<file path="src/rtl/fetch_pkg.sv">
// Shared types and constants for the fetch-stage controller.
package fetch_pkg;

  typedef enum logic [1:0] {
    FS_IDLE,
    FS_REQ,
    FS_WAIT
  } fetch_state_t;

  localparam logic [63:0] PC_STEP = 64'd4;

endpackage

</file>
<file path="src/rtl/fetch_ctrl_if.sv">
// Instruction-memory port between the fetch controller (master) and imem (slave).
interface fetch_ctrl_if #(
  parameter int INSTR_W = 32
);

  logic               imem_req;
  logic [63:0]        imem_addr_F;
  logic               imem_ready;
  logic               imem_rvalid;
  logic [INSTR_W-1:0] imem_rdata;

  modport master (
    output imem_req,
    output imem_addr_F,
    input  imem_ready,
    input  imem_rvalid,
    input  imem_rdata
  );

  modport slave (
    input  imem_req,
    input  imem_addr_F,
    output imem_ready,
    output imem_rvalid,
    output imem_rdata
  );

endinterface

</file>
<file path="src/rtl/fetch_ctrl_adder.sv">
// Plain W-bit wrap-around adder shared by the PC datapath.
module fetch_ctrl_adder #(
  parameter int W = 64
) (
  input  logic [W-1:0] a,
  input  logic [W-1:0] b,
  output logic [W-1:0] y
);

  assign y = a + b;

endmodule

</file>
<file path="src/rtl/fetch_ctrl.sv">
// Fetch-stage PC sequencer: one outstanding imem request, branch redirects with
// wrong-path response dropping, and a single-entry decode-facing output register.
module fetch_ctrl
  import fetch_pkg::*;
#(
  parameter logic [63:0] RESET_PC = 64'h0,
  parameter int          INSTR_W  = 32
) (
  input  logic               clk,
  input  logic               reset,
  input  logic               PCSrc_F,
  input  logic [63:0]        PCBranch_F,
  input  logic               stall_D,
  fetch_ctrl_if.master       imem,
  output logic               instr_valid_D,
  output logic [INSTR_W-1:0] instr_D,
  output logic [63:0]        pc_D
);

  fetch_state_t state;
  logic [63:0]  pc;
  logic [63:0]  req_pc;
  logic [63:0]  next_seq_pc;
  logic         drop;
  logic         slot_ok;

  fetch_ctrl_adder #(.W(64)) u_pc_adder (
    .a (req_pc),
    .b (PC_STEP),
    .y (next_seq_pc)
  );

  // Only issue when the output register will be free by the time the response lands.
  assign slot_ok          = ~instr_valid_D | ~stall_D;
  assign imem.imem_addr_F = pc;
  assign imem.imem_req    = (state == FS_REQ) & slot_ok & ~PCSrc_F;

  always_ff @(posedge clk or posedge reset) begin
    if (reset) begin
      state         <= FS_IDLE;
      pc            <= RESET_PC;
      req_pc        <= 64'd0;
      drop          <= 1'b0;
      instr_valid_D <= 1'b0;
      instr_D       <= '0;
      pc_D          <= 64'd0;
    end else begin
      if (instr_valid_D & ~stall_D)
        instr_valid_D <= 1'b0;

      case (state)
        FS_IDLE: begin
          state <= FS_REQ;
        end

        FS_REQ: begin
          if (PCSrc_F) begin
            pc            <= PCBranch_F;
            instr_valid_D <= 1'b0;
          end else if (imem.imem_req & imem.imem_ready) begin
            req_pc <= pc;
            state  <= FS_WAIT;
          end
        end

        FS_WAIT: begin
          // A redirect kills whatever is in flight; if it has not returned yet, drop it later.
          if (PCSrc_F) begin
            pc            <= PCBranch_F;
            instr_valid_D <= 1'b0;
            if (imem.imem_rvalid) begin
              drop  <= 1'b0;
              state <= FS_REQ;
            end else begin
              drop <= 1'b1;
            end
          end else if (imem.imem_rvalid) begin
            if (drop) begin
              drop <= 1'b0;
            end else begin
              instr_D       <= imem.imem_rdata;
              pc_D          <= req_pc;
              instr_valid_D <= 1'b1;
              pc            <= next_seq_pc;
            end
            state <= FS_REQ;
          end
        end

        default: begin
          state <= FS_IDLE;
        end
      endcase
    end
  end

endmodule

</file>
<file path="src/flat_wrapper.sv">
// flat-port wrapper written by rule: the top's interface ports become plain ports
module fetch_ctrl_flat import fetch_pkg::*;
#(
  parameter logic [63:0] RESET_PC = 64'h0,
  parameter int          INSTR_W  = 32
)
  (clk, reset, PCSrc_F, PCBranch_F, stall_D, instr_valid_D, instr_D, pc_D, imem_imem_req, imem_imem_addr_F, imem_imem_ready, imem_imem_rvalid, imem_imem_rdata);
  fetch_ctrl_if #(.INSTR_W(INSTR_W)) imem_i ();
  input  logic clk;
  input  logic reset;
  input  logic PCSrc_F;
  input  logic [63:0] PCBranch_F;
  input  logic stall_D;
  output logic instr_valid_D;
  output logic [INSTR_W-1:0] instr_D;
  output logic [63:0] pc_D;
  output wire logic [$bits(imem_i.imem_req)-1:0] imem_imem_req;
  output wire logic [$bits(imem_i.imem_addr_F)-1:0] imem_imem_addr_F;
  input wire logic [$bits(imem_i.imem_ready)-1:0] imem_imem_ready;
  input wire logic [$bits(imem_i.imem_rvalid)-1:0] imem_imem_rvalid;
  input wire logic [$bits(imem_i.imem_rdata)-1:0] imem_imem_rdata;
  assign imem_imem_req = imem_i.imem_req;
  assign imem_imem_addr_F = imem_i.imem_addr_F;
  assign imem_i.imem_ready = imem_imem_ready;
  assign imem_i.imem_rvalid = imem_imem_rvalid;
  assign imem_i.imem_rdata = imem_imem_rdata;
  fetch_ctrl #(.RESET_PC(RESET_PC), .INSTR_W(INSTR_W)) u_core (.clk(clk), .reset(reset), .PCSrc_F(PCSrc_F), .PCBranch_F(PCBranch_F), .stall_D(stall_D), .imem(imem_i), .instr_valid_D(instr_valid_D), .instr_D(instr_D), .pc_D(pc_D));
endmodule
</file>
<file path="config.mk">
export PLATFORM = asap7
export DESIGN_NAME = fetch_ctrl_flat
export DESIGN_NICKNAME = d
export VERILOG_FILES = /design/src/rtl/fetch_pkg.sv /design/src/rtl/fetch_ctrl_if.sv /design/src/rtl/fetch_ctrl_adder.sv /design/src/rtl/fetch_ctrl.sv /design/src/flat_wrapper.sv
export SDC_FILE = /design/constraint.sdc
export NUM_CORES = 1
export LEC_CHECK = 0
export ABC_AREA = 1
export ABC_CLOCK_PERIOD_IN_PS = 815
export BUFFER_PORTS_ARGS = -buffer_cell BUFx4_ASAP7_75t_R
export CAP_MARGIN = 20
export CORE_MARGIN = 1.2
export CORE_UTILIZATION = 50
export CORNER = BC
export CTS_BUF_LIST = BUFx16f_ASAP7_75t_R
export CTS_CLUSTER_SIZE = 16
export DETAILED_ROUTE_END_ITERATION = 12
export MAX_ROUTING_LAYER = M5
export PLACE_DENSITY = 0.74
export SLEW_MARGIN = 20
export SYNTH_ARGS = -nofsm -noshare
export SYNTH_HDL_FRONTEND = slang
export SYNTH_SLANG_ARGS = --single-unit
</file>
<file path="constraint.sdc">
# times in ps, capacitances in fF
create_clock -name clk -period 815 [get_ports clk]
set_clock_uncertainty 10 [all_clocks]
set_input_delay 81.5 -clock clk [delete_from_list [all_inputs] [get_ports clk]]
set_output_delay 81.5 -clock clk [all_outputs]
set_load 0.5 [all_outputs]
</file>
<file path="asap7_excerpts/config.mk">
# Excerpt of asap7/config.mk
# A value set with ?= is a default, which the design's own settings replace.
export DONT_USE_CELLS          = *x1p*_ASAP7* *xp*_ASAP7*
export DONT_USE_CELLS          += SDF* ICG*
export IO_PLACER_H             ?= M4
export IO_PLACER_V             ?= M5
export MIN_ROUTING_LAYER       ?= M2
export MIN_CLK_ROUTING_LAYER   ?= M4
export MAX_ROUTING_LAYER       ?= M7
</file>
<file path="asap7_excerpts/tech.lef">
# Excerpt of asap7/lef/asap7_tech_1x_201209.lef
LAYER M1
  TYPE ROUTING ;
  DIRECTION VERTICAL ;
  PITCH 0.036 ;
  WIDTH 0.018 ;
END M1
LAYER M2
  TYPE ROUTING ;
  DIRECTION HORIZONTAL ;
  WIDTH 0.018 ;
  PITCH 0.045 0.036 ;
END M2
LAYER M3
  TYPE ROUTING ;
  DIRECTION VERTICAL ;
  PITCH 0.036 ;
  WIDTH 0.018 ;
END M3
LAYER M4
  TYPE ROUTING ;
  DIRECTION HORIZONTAL ;
  PITCH 0.048 ;
  WIDTH 0.024 ;
END M4
LAYER M5
  TYPE ROUTING ;
  DIRECTION VERTICAL ;
  PITCH 0.048 ;
  WIDTH 0.024 ;
END M5
LAYER M6
  TYPE ROUTING ;
  DIRECTION HORIZONTAL ;
  PITCH 0.064 ;
  WIDTH 0.032 ;
END M6
LAYER M7
  TYPE ROUTING ;
  DIRECTION VERTICAL ;
  PITCH 0.064 ;
  WIDTH 0.032 ;
  TYPE ROUTING ;
  DIRECTION VERTICAL ;
END M7
# Excerpt of asap7/lef/asap7sc7p5t_28_R_1x_220121a.lef
SITE asap7sc7p5t
  CLASS CORE ;
  SIZE 0.054 BY 0.270 ;
END asap7sc7p5t
</file>
<file path="asap7_excerpts/setRC.tcl">
# Excerpt of asap7/setRC.tcl
# kohm/um and fF/um, for estimates until the routed wires are extracted.
set_layer_rc -layer M2 -resistance 4.62311E-02 -capacitance 1.84542E-01
set_layer_rc -layer M3 -resistance 3.63251E-02 -capacitance 1.53955E-01
set_layer_rc -layer M4 -resistance 2.03083E-02 -capacitance 1.89434E-01
set_layer_rc -layer M5 -resistance 1.93005E-02 -capacitance 1.71593E-01
set_layer_rc -layer M6 -resistance 1.18619E-02 -capacitance 1.76146E-01
set_layer_rc -layer M7 -resistance 1.25311E-02 -capacitance 1.47030E-01
set_wire_rc -signal -resistance 3.23151E-02 -capacitance 1.73323E-01
set_wire_rc -clock -resistance 5.13971E-02 -capacitance 1.44549E-01
</file>
<file path="asap7_excerpts/cells.lib">
/* An excerpt, not the whole library; the values are those that the flow read. It holds, for a
   selection of cell families, the type with the most instances after synthesis of run 1. It also
   covers part of the worst setup path after synthesis of run 1. Some of that path's arcs have their
   delay table, in full. Of an arc's conditions, only those that set its delay on the path are kept.
   Further tables are examples, with their first few index points only. Units and nominal
   conditions, the same in each file, are given once. Other cells, attributes and tables are
   omitted. */
/* asap7/lib/NLDM/asap7sc7p5t_AO_RVT_FF_nldm_211120.lib.gz */
library (asap7sc7p5t_AO_RVT_FF_nldm_211120) {
  delay_model : table_lookup;
  capacitive_load_unit (1,ff);
  leakage_power_unit : "1pW";
  time_unit : "1ps";
  voltage_unit : "1V";
  nom_temperature : 0;
  nom_voltage : 0.77;
  operating_conditions (PVT_0P77V_0C) {
    process : 1;
    temperature : 0;
    voltage : 0.77;
  }
  cell (AO21x1_ASAP7_75t_R) {
    area : 0.08748;
    leakage_power () {
      value : 82.0151;
    }
    pin (Y) {
      direction : output;
      function : "(A1 * A2) + (B)";
    }
    pin (A1) {
      direction : input;
      capacitance : 0.620008;
      rise_capacitance : 0.620008;
      fall_capacitance : 0.611597;
    }
    pin (A2) {
      direction : input;
      capacitance : 0.634173;
      rise_capacitance : 0.634173;
      fall_capacitance : 0.634001;
    }
    pin (B) {
      direction : input;
      capacitance : 0.634463;
      rise_capacitance : 0.626818;
      fall_capacitance : 0.634463;
    }
  }
}
/* asap7/lib/NLDM/asap7sc7p5t_INVBUF_RVT_FF_nldm_220122.lib.gz */
library (asap7sc7p5t_INVBUF_RVT_FF_nldm_211120) {
  lu_table_template (delay_template_7x7_x1) {
    variable_1 : input_net_transition;
    variable_2 : total_output_net_capacitance;
  }
  cell (INVx1_ASAP7_75t_R) {
    area : 0.04374;
    leakage_power () {
      value : 32.6162;
    }
    pin (Y) {
      direction : output;
      function : "!A";
      timing () {
        related_pin : "A";
        timing_sense : negative_unate;
        timing_type : combinational;
        cell_fall (delay_template_7x7_x1) {
          index_1 ("5, 10, 20, 40, 80, 160, 320");
          index_2 ("0.72, 1.44, 2.88, 5.76, 11.52, 23.04, 46.08");
          values ( \
            "4.69356, 6.37879, 9.72935, 16.3992, 29.7051, 56.2699, 109.458", \
            "5.91043, 7.93671, 11.3697, 17.9746, 31.2557, 57.8164, 110.967", \
            "7.4414, 10.1602, 14.3589, 21.2492, 34.4354, 61.0358, 114.182", \
            "9.35102, 13.0167, 18.6943, 27.2499, 40.9069, 67.4718, 120.526", \
            "11.6061, 16.525, 24.021, 35.6269, 53.035, 80.1167, 133.667", \
            "14.0438, 20.6049, 30.6629, 45.8437, 69.4384, 104.651, 159.314", \
            "15.9662, 24.7547, 38.2493, 58.9832, 90.5531, 137.12, 207.424" \
          );
        }
      }
    }
    pin (A) {
      direction : input;
      capacitance : 0.683716;
      rise_capacitance : 0.683678;
      fall_capacitance : 0.683716;
    }
  }
}
/* asap7/lib/NLDM/asap7sc7p5t_OA_RVT_FF_nldm_211120.lib.gz */
library (asap7sc7p5t_OA_RVT_FF_nldm_211120) {
  lu_table_template (delay_template_7x7_x1) {
    variable_1 : input_net_transition;
    variable_2 : total_output_net_capacitance;
  }
  cell (OA211x2_ASAP7_75t_R) {
    area : 0.11664;
    pin (Y) {
      direction : output;
      function : "(A1 * B * C) + (A2 * B * C)";
      timing () {
        related_pin : "C";
        timing_sense : positive_unate;
        timing_type : combinational;
        when : "(A1 * A2 * B)";
        cell_fall (delay_template_7x7_x1) {
          index_1 ("5, 10, 20, 40, 80, 160, 320");
          index_2 ("1.44, 2.88, 5.76, 11.52, 23.04, 46.08, 92.16");
          values ( \
            "27.1437, 30.0481, 34.6625, 42.3958, 56.3538, 83.3534, 137.074", \
            "28.6706, 31.5883, 36.2155, 43.9349, 57.895, 84.929, 138.605", \
            "31.9513, 34.8739, 39.486, 47.2416, 61.2327, 88.2592, 141.959", \
            "39.046, 41.9706, 46.5695, 54.2892, 68.2576, 95.2904, 148.977", \
            "51.105, 54.2167, 59.0118, 66.8086, 80.8461, 107.709, 161.442", \
            "68.6112, 72.0345, 77.2663, 85.5249, 99.8177, 126.838, 180.398", \
            "94.7547, 98.6063, 104.514, 113.382, 128.08, 155.176, 208.584" \
          );
        }
      }
    }
    pin (A1) {
      direction : input;
      capacitance : 0.541166;
      rise_capacitance : 0.536639;
      fall_capacitance : 0.541166;
    }
    pin (A2) {
      direction : input;
      capacitance : 0.570419;
      rise_capacitance : 0.570067;
      fall_capacitance : 0.570419;
    }
    pin (B) {
      direction : input;
      capacitance : 0.437017;
      rise_capacitance : 0.437017;
      fall_capacitance : 0.430291;
    }
    pin (C) {
      direction : input;
      capacitance : 0.447261;
      rise_capacitance : 0.447261;
      fall_capacitance : 0.439142;
    }
  }
}
/* asap7/lib/NLDM/asap7sc7p5t_SIMPLE_RVT_FF_nldm_211120.lib.gz */
library (asap7sc7p5t_SIMPLE_RVT_FF_nldm_250407) {
  cell (NAND2x1_ASAP7_75t_R) {
    area : 0.08748;
    cell_leakage_power : 73.0228;
    leakage_power () {
      value : 73.0228;
    }
    pin (Y) {
      direction : output;
      function : "(!A) + (!B)";
    }
    pin (A) {
      direction : input;
      capacitance : 1.07898;
      rise_capacitance : 1.07898;
      fall_capacitance : 1.04531;
    }
    pin (B) {
      direction : input;
      capacitance : 1.08055;
      rise_capacitance : 1.07894;
      fall_capacitance : 1.08055;
    }
  }
  cell (NOR2x1_ASAP7_75t_R) {
    area : 0.08748;
    cell_leakage_power : 45.8729;
    leakage_power () {
      value : 45.8729;
    }
    pin (Y) {
      direction : output;
      function : "(!A * !B)";
    }
    pin (A) {
      direction : input;
      capacitance : 1.08944;
      rise_capacitance : 1.05275;
      fall_capacitance : 1.08944;
    }
    pin (B) {
      direction : input;
      capacitance : 1.10419;
      rise_capacitance : 1.10419;
      fall_capacitance : 1.10223;
    }
  }
}
/* asap7/lib/NLDM/asap7sc7p5t_SEQ_RVT_FF_nldm_220123.lib */
library (asap7sc7p5t_SEQ_RVT_FF_nldm_220123) {
  power_lut_template (passive_power_template_7x1) {
    variable_1 : input_transition_time;
  }
  cell (DFFASRHQNx1_ASAP7_75t_R) {
    area : 0.37908;
    leakage_power () {
      value : 190.671;
    }
    pin (QN) {
      direction : output;
      function : "IQN";
    }
    pin (CLK) {
      direction : input;
      capacitance : 0.503152;
      rise_capacitance : 0.503152;
      fall_capacitance : 0.502958;
      internal_power () {
        when : "(!D * !RESETN * !SETN * !QN)";
        rise_power (passive_power_template_7x1) {
          index_1 ("5, 10, 20");
          values ( \
            "0.3345, 0.32966, 0.324972" \
          );
        }
      }
    }
    pin (D) {
      direction : input;
      capacitance : 0.623429;
      rise_capacitance : 0.623429;
      fall_capacitance : 0.620511;
    }
    pin (RESETN) {
      direction : input;
      capacitance : 0.802909;
      rise_capacitance : 0.802909;
      fall_capacitance : 0.800303;
    }
    pin (SETN) {
      direction : input;
      capacitance : 1.16446;
      rise_capacitance : 1.16211;
      fall_capacitance : 1.16446;
    }
    ff (IQN,IQNN) {
      clear : "!SETN";
      clocked_on : "CLK";
      next_state : "!D";
      preset : "!RESETN";
    }
  }
}
</file>
Cells and area after synthesis of run 1, for the excerpt's cell types
{"lib_cell": "NOR2x1", "count": 239, "total_area_um2": 20.908}
{"lib_cell": "DFFASRHQNx1", "count": 228, "total_area_um2": 86.430}
{"lib_cell": "INVx1", "count": 198, "total_area_um2": 8.661}
{"lib_cell": "AO21x1", "count": 186, "total_area_um2": 16.271}
{"lib_cell": "NAND2x1", "count": 170, "total_area_um2": 14.872}
{"lib_cell": "OA211x2", "count": 5, "total_area_um2": 0.583}
{"lib_cell": "types not in the excerpt (27)", "count": 422, "total_area_um2": 44.615}
{"lib_cell": "total", "count": 1448, "total_area_um2": 192.339}

Cell delays on the worst setup path before layout of run 1
No wires, ideal clock.
{"block": "synth_path_start", "kind": "input to output", "port_arrival_ps": 81.5}
{"lib_cell": "INVx1", "arc": "A to Y", "edge_in_out": "rise to fall", "in_slew_ps": 0.0, "fanout": 3, "load_fF": 3.05, "cell_delay_ps": 8.5, "t_out_ps": 90.0}
{"lib_cell": "OA211x2", "arc": "C to Y", "edge_in_out": "fall to fall", "in_slew_ps": 15.7, "fanout": 1, "load_fF": 0.69, "cell_delay_ps": 29.0, "t_out_ps": 119.0}
{"lib_cell": "BUFx3", "arc": "A to Y", "edge_in_out": "fall to fall", "in_slew_ps": 9.4, "fanout": 6, "load_fF": 4.30, "cell_delay_ps": 16.5, "t_out_ps": 135.5}
{"lib_cell": "BUFx2", "arc": "A to Y", "edge_in_out": "fall to fall", "in_slew_ps": 10.4, "fanout": 10, "load_fF": 6.38, "cell_delay_ps": 21.9, "t_out_ps": 157.4}
{"block": "synth_path_end", "arrival_time_ps": 157.4, "required_time_ps": 723.5, "setup_slack_ps": 566.1}

==> impl_results.md, run 1 <==
- Clock Sinks: 228
- Comb power frac: between 30% and 40%
- Sequential share of power: roughly 42%
- Htree depth: 1
- Synth top cells by count: 239 x NOR2x1, 228 x DFFASRHQNx1, 198 x INVx1
- Max clock buf depth: 3
- Most frequent cell after synthesis: NOR2x1
- Pin count of the biggest net entering global routing: ~120
- # DRC: 0
- Max Cap Violations: 0
- Req. time, crit path: about 850 ps
- Unique cell type count in the Yosys netlist: 33
- Internal power: 1.06 mW
- WL M3: 2160 um
- # rows: 72
- R2r setup slk: 395 ps
- Share of post-route cells with drive strength above 1: 20.9%
- Critical-path maximum fanout: 37
- Critical-path top delay cell: INVx2
- Die ar.: around 480 um2
- Tmin final: 420 ps
- First-pass GRT wire length: 7080 um
- Reg area: 86.4 um2
- Slowest cell delay on critical path: ~74 ps
- Drt first pass iters: 4
- Ys async rst share: 100%
- Clk pwr share: 22.3%
- Worst-path clk slew: about 10 ps
- Switching share of power: around 36%
- Core area: 380 um2
- Worst VDD drop: 2.50 mV
- Worst Setup End Kind: flip-flop
- Remaining Overflow, GRT: 0
- Area growth syn-to-layout: 20.7%
- M4 routed wirelength: around 490 um
- Endpoints failing hold: 0
- Clk root buf: BUFx16f
- Die Ht: around 22 um
- Io pins: 264
- Total wire length: between 4000 and 5000 um
- Hold Slack: 28.6 ps
- WL per Instance: ~2.3 um
- Total power: 1.66 mW
- Critical path arrival: ~460 ps
- Largest cells by area after synthesis: DFFASRHQNx1 45%, NOR2x1 11%, AO21x1 8.5%, NAND2x1 7.7%, OAI21x1 5.2%
- Post-DP HPWL: 3550 um
- Max-slew headroom: 35.8%
- Number of global-route vias before repair: approximately 13000
- Initial core utilization: 50.6%
- Slew Limit Fails: 0
- Filler cells: 2115
- Final setup vio count: 0
- Ratio of final minimum period to clock period: 51.5%
- Cts repair resizes: 0
- Syn avg cell area: 0.133 um2
- Max frequency: about 2.4 GHz
- Worst-Margin Slew: 205 ps
- Area of the mapped netlist: 192 um2
- Hold Path Class: flip-flop to flip-flop
- Seq/Total Area, Yosys: between 40% and 50%
- Net Sw Power: 0.600 mW
- Gpl congestion: 0.652
- Via density: 6.90
- RSZ-0062 raised after global routing: false
- Cts bufs inserted: 18
- # diodes: 0
- Worst skew pair latency: 56 ps
- M2 Wirelength: 1780 um
- Post-Synthesis Cells: 1448
- Outcome: completed
- PortBufs: approximately 260
- TNS Setup: 0 ps
- Leading area contributor after synthesis: DFFASRHQNx1
- Synth top area share: between 40% and 50%
- Initial DRC count: 351
- Final Util: 61.1%
- TritonCTS clock tree: done
- Critical Path Source Type: flip-flop
- Total GRT Usage: between 10% and 20%
- Net count, final: 1963
- #FFs+latches synth: 228
- Post CTS Setup Buffer Count: 0
- Via count: 13800
- Post-route ant nets: 0
- Pleak: 112 nW
- CP cell instances: AND2x2 -> AOI21x1 -> NOR2x2 -> INVx2 -> BUFx3 -> NAND2x1 -> OAI21x1
- Crit Path Category: flip-flop to flip-flop
- Die X: 22.0 um
- Area occupied by multi-input gates: a little under 90 um2
- Hold bufs inserted after CTS: 0
- YS warnings: 1
- Most common flop cell mapped by yosys: DFFASRHQNx1
- Cell Pwr Density: 7140 nW/um2
-- final timing paths --
check | from | endpoint | cells past startpoint
min | u_core.drop$_DFFE_PP0P_ | u_core.drop$_DFFE_PP0P_ | 1
min reg2reg | u_core.drop$_DFFE_PP0P_ | u_core.drop$_DFFE_PP0P_ | 1
max reg2reg | u_core.drop$_DFFE_PP0P_ | u_core.imem.imem_addr_F[47]$_DFFE_PP0P_ | 7
max in group asynchronous | reset | u_core.pc_D[13]$_DFFE_PP0P_ | 4
max | u_core.drop$_DFFE_PP0P_ | u_core.imem.imem_addr_F[47]$_DFFE_PP0P_ | 7
min in group asynchronous | reset | u_core.pc_D[44]$_DFFE_PP0P_ | 2
-- cell families after synthesis --
group / after synthesis / synth area share, %
xor+xnor: 2 / 0.174
buf+inv: 315 / 9.39
flops: 228 / 44.9
simple gates: 530 / 25.5
compound gates: 372 / 20.0
other cells: 1 / 0.0227
-- power by group through the flow --
stage	sequential, mW	combinational, mW	clock, mW
after floorplan	0.613	0.511	0
after detailed placement	0.704	0.590	0
after global placement	0.702	0.584	0
final	0.698	0.592	0.369
after global routing	0.706	0.622	0.385
after CTS	0.697	0.592	0.373
-- layout by cell type, fill, tap and decap left out, types with 4 or more instances in the layout --
cell         netlist  final
AND2x2            28     28
AND3x1            48     48
AO21x1           186    186
AO22x1            11     11
AOI21x1           48     48
AOI22x1           11     11
BUFx16f            0     20
BUFx3             26     10
BUFx4              1    263
DFFASRHQNx1      228    228
INVx1            198    197
INVx2              8      7
NAND2x1          170    170
NAND2x2           12     12
NAND3x1           14     14
NOR2x1           239    238
NOR2x2            16     17
OA211x2            5      5
OA21x2            17     17
OAI21x1           86     86
OAI22x1            4      4
TIEHIx1            1    228
-- worst max-delay path, delay by kind of cell, from the launching register on --
kind | cells | cell delay [ps]
flops | 1 | 45
buf+inv | 2 | 130
simple gates | 3 | 130
compound gates | 2 | 31
-- layer usage --
metal / global-route usage [%] / vias up / part of all wire [%]
M1: - / 5091 / -
M2: 28.4 / 7618 / 39
M3: 22.2 / 947 / 47
M4: 2.80 / 178 / 11
M5: 2.59 / 0 / 4.1
M6: - / 0 / 0
M7: - / - / 0
-- stage by stage --
| step | area, um2 | setup slack (ps) | cells |
|---|---|---|---|
| final | 232 | 395 | 2005 |
| after global routing | 232 | 386 | 2005 |
| after CTS | 232 | 409 | 2004 |
| after detailed placement | 225 | 367 | 1984 |
| after global placement | 225 | 375 | 1984 |
| after floorplan | 202 | 291 | 1675 |
-- state kept, by name (all words and copies together) (netlist names) --
| signal | cells |
|---|---|
| u_core.pc_D | 64 |
| u_core.state | 2 |
| u_core.req_pc | 64 |
| u_core.instr_valid_D | 1 |
| u_core.instr_D | 32 |
| u_core.imem.imem_addr_F | 64 |
| u_core.drop | 1 |
-- final cells by class --
class                           count  area share, %
Inverter                          206           3.95
Sequential cell                   228           37.2
Clock inverter                      1          0.138
Timing Repair Buffer              275           12.1
Tie cell                          228           4.29
Multi-Input combinational cell    904           37.8
Tap cell                          144           1.81
Clock buffer                       19           2.62
Power figures use the tool's default switching activity.
==> inputs of run 2 (changes only) <==
Settings changed: ABC_CLOCK_PERIOD_IN_PS 815 to 425.
Clock period 815 ps to 425 ps, I/O delays scaled along.
==> impl_results.md, run 2 (synthesis results as in run 1) <==
- Outcome: completed
- Post-DP HPWL: around 3500 um
- Most common cell after layout, fill and taps aside: BUFx4
- Total GRT Usage: between 10 and 15%
- Share of post-route cells with drive strength above 1: 23.4%
- Switching share of power: 36.2%
- Drt first pass iters: 4
- Worst-Margin Slew: 189 ps
- Die X: between 20 and 25 um
- # DRC: 0
- Commonest non-fill, non-tap cells in the layout: 263 x BUFx4, 238 x NOR2x1, 228 x DFFASRHQNx1, 228 x TIEHIx1, 197 x INVx1
- Worst VDD drop: 4.25 mV
- Slowest cell delay on critical path: around 56 ps
- Max-slew headroom: 41.0%
- Pin count of the biggest net entering global routing: between 60 and 70
- Cts repair resizes: 0
- Final Util: 62.3%
- TritonCTS clock tree: done
- Area growth syn-to-layout: 23.2%
- Worst skew pair latency: 59 ps
- Worst-path clk slew: 11 ps
- M4 routed wirelength: 506 um
- Io pins: 264
- Clock Sinks: 228
- Endpoints failing hold: 0
- Via density: 6.84
- Hold bufs inserted after CTS: between 50 and 60
- Crit Path Category: flip-flop to flip-flop
- Internal power: 2.04 mW
- Cell Pwr Density: 13500 nW/um2
- PortBufs: 263
- Critical Path Source Type: flip-flop
- Post-route ant nets: 0
- Net count, final: 2024
- Slew Limit Fails: 0
- Die Ht: 22.0 um
- Remaining Overflow, GRT: 0
- RSZ-0062 raised after global routing: false
- Number of global-route vias before repair: 12700
- Via count: 14100
- Finished Cell Area: 237 um2
- Cts bufs inserted: 18
- Clk root buf: BUFx16f
- Critical-path top delay cell: DFFASRHQNx1
- Total wire length: 4610 um
- Htree depth: 1
- Worst path most repeated cell: NOR2x1
- Final setup vio count: 0
- Core area: 380 um2
- Max clock buf depth: 3
- TNS Setup: 0 ps
- # rows: 72
- Tmin final: 360 ps
- Post CTS Setup Buffer Count: 0
- Net Sw Power: 1.16 mW
- Die ar.: 485 um2
- Clk pwr share: 22.2%
- Total power: 3.20 mW
- Critical-path maximum fanout: 53
- Initial DRC count: around 400
- Critical path arrival: between 300 and 400 ps
- M2 Wirelength: about 1800 um
- # diodes: 0
- Pleak: between 100 and 150 nW
- Hold Path Class: primary input to flip-flop
- Sequential share of power: 42.0%
- Ratio of final minimum period to clock period: 84.6%
- Req. time, crit path: 452 ps
- Placed inst area: 226 um2
- Max frequency: 2.78 GHz
- CP bufs+invs: 2
- Max Cap Violations: 0
- Comb power frac: 35.8%
- CP cell instances: INVx2 -> NOR2x1 -> OA211x2 -> AND2x4 -> BUFx6f -> NOR2x1 -> AO21x1
- Worst Setup End Kind: flip-flop
- Initial core utilization: 50.6%
- WL per Instance: 2.23 um
- Gpl congestion: 0.646
- WL M3: 2170 um
- Top delay family on crit path: simple AND/OR/NAND/NOR gates
- First-pass GRT wire length: 7080 um
==> run 2: cell count changes in the layout (fill, tap and decap cells not counted), sizes merged <==
cell / previous run / this run
BUF: 294 / 355
==> run 2: worst paths after layout <==
kind / start / endpoint / cells past startpoint / slack (ps)
hold / removal: imem_imem_rdata[27] / u_core.instr_D[27]$_DFFE_PP0P_ / 3 / 3
max in group asynchronous: reset / u_core.req_pc[19]$_DFFE_PP0P_ / 5 / 268
min in group asynchronous: reset / u_core.pc_D[41]$_DFFE_PP0P_ / 4 / 14
setup / recovery: u_core.state[1]$_DFFE_PP0P_ / u_core.req_pc[34]$_DFFE_PP0P_ / 7 / 65
hold reg to reg: u_core.imem.imem_addr_F[23]$_DFFE_PP0P_ / u_core.imem.imem_addr_F[23]$_DFFE_PP0P_ / 1 / 29
setup reg to reg: u_core.state[1]$_DFFE_PP0P_ / u_core.req_pc[34]$_DFFE_PP0P_ / 7 / 65
==> run 2: area by class of cell <==
cell class,count,area [um2]
Timing Repair Buffer,336,32.8
Inverter,206,9.20
Fill cell,2091,143
Clock inverter,1,0.321
Clock buffer,19,6.09
Tie cell,228,9.97
Tap cell,144,4.20
Multi-Input combinational cell,904,87.9
Sequential cell,228,86.4
==> run 2: metal layers <==
layer	vias up	share of wire (%)	GRT usage [%]
M1	5213	-	-
M2	7788	39	28.6
M3	963	47	22.3
M4	160	11	2.70
M5	0	3.3	2.14
M6	0	0	-
M7	-	0	-
==> run 2: through the flow <==
step,setup WS [ps],std cells,hold slack [ps]
finish,65.3,2066,2.96
global route,65.5,2066,2.56
CTS,94.9,2066,0.124
global placement,107,1990,28.4
floorplan,161,1675,26.7
detailed placement,102,1990,28.7
==> run 2: power groups by stage <==
stage	Combinational (mW)	Clock, mW	Sequential [mW]
floorplan	0.980	0	1.17
global route	1.21	0.737	1.36
CTS	1.15	0.715	1.34
detailed placement	1.13	0	1.35
global placement	1.12	0	1.35
finish	1.15	0.709	1.34
==> run 2: worst register-to-register path: cells and delay by family (launching register included) <==
kind            cells  stage delay (ps)
compound gates      2               59
simple gates        3              117
buf+inv             2               99
flops               1               56
==> inputs of run 3 (changes only) <==
Settings changed: ABC_CLOCK_PERIOD_IN_PS 425 to 375.
Clock period 425 ps to 375 ps, I/O delays scaled along.
==> impl_results.md, run 3 (synthesis results as in run 1) <==
- Outcome: completed
- Total wire length: between 4000 and 5000 um
- Pin count of the biggest net entering global routing: 96
- First-pass GRT wire length: 7320 um
- Clock Sinks: ~230
- Slew Limit Fails: 0
- Net count, final: just over 2000
- Hold Path Origin: PCBranch_F[41]
- # rows: 72
- Reg2Reg Capture Point: u_core.req_pc[19]$_DFFE_PP0P_
- Core area: 380 um2
- Reg area: 86.4 um2
- Hold Path Class: primary input to flip-flop
- Hold path endpoint: u_core.imem.imem_addr_F[41]$_DFFE_PP0P_
- Post-route ant nets: 0
- Ratio of final minimum period to clock period: 87.6%
- Final setup vio count: 0
- Worst VDD drop: between 4 and 5 mV
- TNS Setup: 0 ps
- Clk root buf: BUFx16f
- Final Util: 63.2%
- TritonCTS clock tree: done
- Cts repair resizes: 0
- Via density: 6.78
- Area growth syn-to-layout: 24.9%
- Req. time, crit path: between 400 and 500 ps
- Die Ht: 22.0 um
- Htree depth: 1
- Io pins: 264
- Via count: 14300
- Reg-to-Reg Start: u_core.state[1]$_DFFE_PP0P_
- Endpoints failing hold: 0
- Tmin final: 329 ps
- PortBufs: 263
- Crit Path Category: flip-flop to flip-flop
- Initial core utilization: approximately 51%
- Gpl congestion: 0.642
- Worst-path clk slew: 15 ps
- Share of post-route cells with drive strength above 1: 25.1%
- Max clock buf depth: 3
- Pre-CTS setup slack: 82.7 ps
- Total GRT Usage: 15.3%
- Filler cells: 1977
- RSZ-0062 raised after global routing: false
- Max Cap Violations: 0
- Final Worst Setup Slack: 46.4 ps
- Worst skew pair latency: 57 ps
- Pleak: 117 nW
- WL per Instance: about 2.2 um
- Cell Pwr Density: 15100 nW/um2
- Max frequency: 3.04 GHz
- R2r setup slk: 46 ps
- Critical-path maximum fanout: 42
- Cts bufs inserted: 18
- Number of global-route vias before repair: 13200
- Post-DP HPWL: roughly 3600 um
- Initial DRC count: 340
- Die ar.: between 400 and 500 um2
- Max-slew headroom: 49.8%
- Die X: 22.0 um
- Area occupied by multi-input gates: 87.9 um2
- Remaining Overflow, GRT: 0
- # diodes: 0
- WHS Path Cells: 4
- Most common cell after layout, fill and taps aside: BUFx4
- # DRC: 0
- Commonest non-fill, non-tap cells in the layout: 263 x BUFx4, 238 x NOR2x1, 228 x DFFASRHQNx1, 228 x TIEHIx1, 198 x INVx1
- Drt first pass iters: 4
- Worst-Margin Slew: about 160 ps
- Critical path arrival: 357 ps
- Critical Path Source Type: flip-flop
- Worst Setup End Kind: flip-flop
- Cells on worst reg2reg path: 6
run 3: changes by cell type in the layout (fill, tap and decap cells not counted), sizes merged:
cell / before / now
INV: 206 / 207
BUF: 355 / 399
run 3: worst max-delay path, stage by stage (launching register included):
cell and delay (ps):
DFFASRHQNx1 55, INVx2 14, NOR2x1 12, OA211x2 46, AND2x4 38, INVx1 73, AO21x1 24
run 3: cell type report:
type / instances / area share [%]
tie: 228 / 4.15
inverter: 206 / 3.83
multi-input combinational: 904 / 36.6
sequential: 228 / 36.0
clock inverter: 2 / 0.152
tap: 144 / 1.75
clock buffer: 19 / 2.54
timing repair buffer: 380 / 15.1
run 3: metrics by stage:
stage	area, um2	power [mW]	hold slack [ps]	cells
after floorplan	202	2.44	23.7	1675
after global placement	227	2.80	28.7	1997
after detailed placement	227	2.82	28.3	1997
after CTS	240	3.64	0.0788	2111
after global routing	240	3.76	1.16	2111
final	240	3.64	1.40	2111
run 3: what timing repair did:
action | CTS | global route
endpoints found under the hold margin | 116 | 0
setup buffers | 0 | 0
setup endpoints to repair | 0 | 0
hold buffers | 93 | 0
run 3: worst max path at each step:
stage	from	depth (start not counted)	to	slack [ps]
6_report	u_core.state[1]$_DFFE_PP0P_	6	u_core.req_pc[19]$_DFFE_PP0P_	46
2_1_floorplan	reset	1	u_core.drop$_DFFE_PP0P_	116
3_3_place_gp	u_core.state[1]$_DFFE_PP0P_	6	u_core.req_pc[8]$_DFFE_PP0P_	87
5_1_grt	u_core.state[1]$_DFFE_PP0P_	6	u_core.req_pc[20]$_DFFE_PP0P_	50
4_1_cts	u_core.state[1]$_DFFE_PP0P_	6	u_core.req_pc[21]$_DFFE_PP0P_	80
3_5_place_dp	u_core.state[1]$_DFFE_PP0P_	6	u_core.req_pc[7]$_DFFE_PP0P_	83
run 3: metal layers:
metal  vias up  wire [um]  track usage [%]
M7           -          0                -
M6           0          0                -
M5           0        174             2.51
M4         173        482             2.53
M3         937       2270             23.5
M2        7899       1800             29.0
M1        5302          -                -
run 3: power by group:
part           switching (mW)  internal, mW
Clock                   0.341         0.464
Sequential              0.349          1.17
Combinational           0.628         0.682
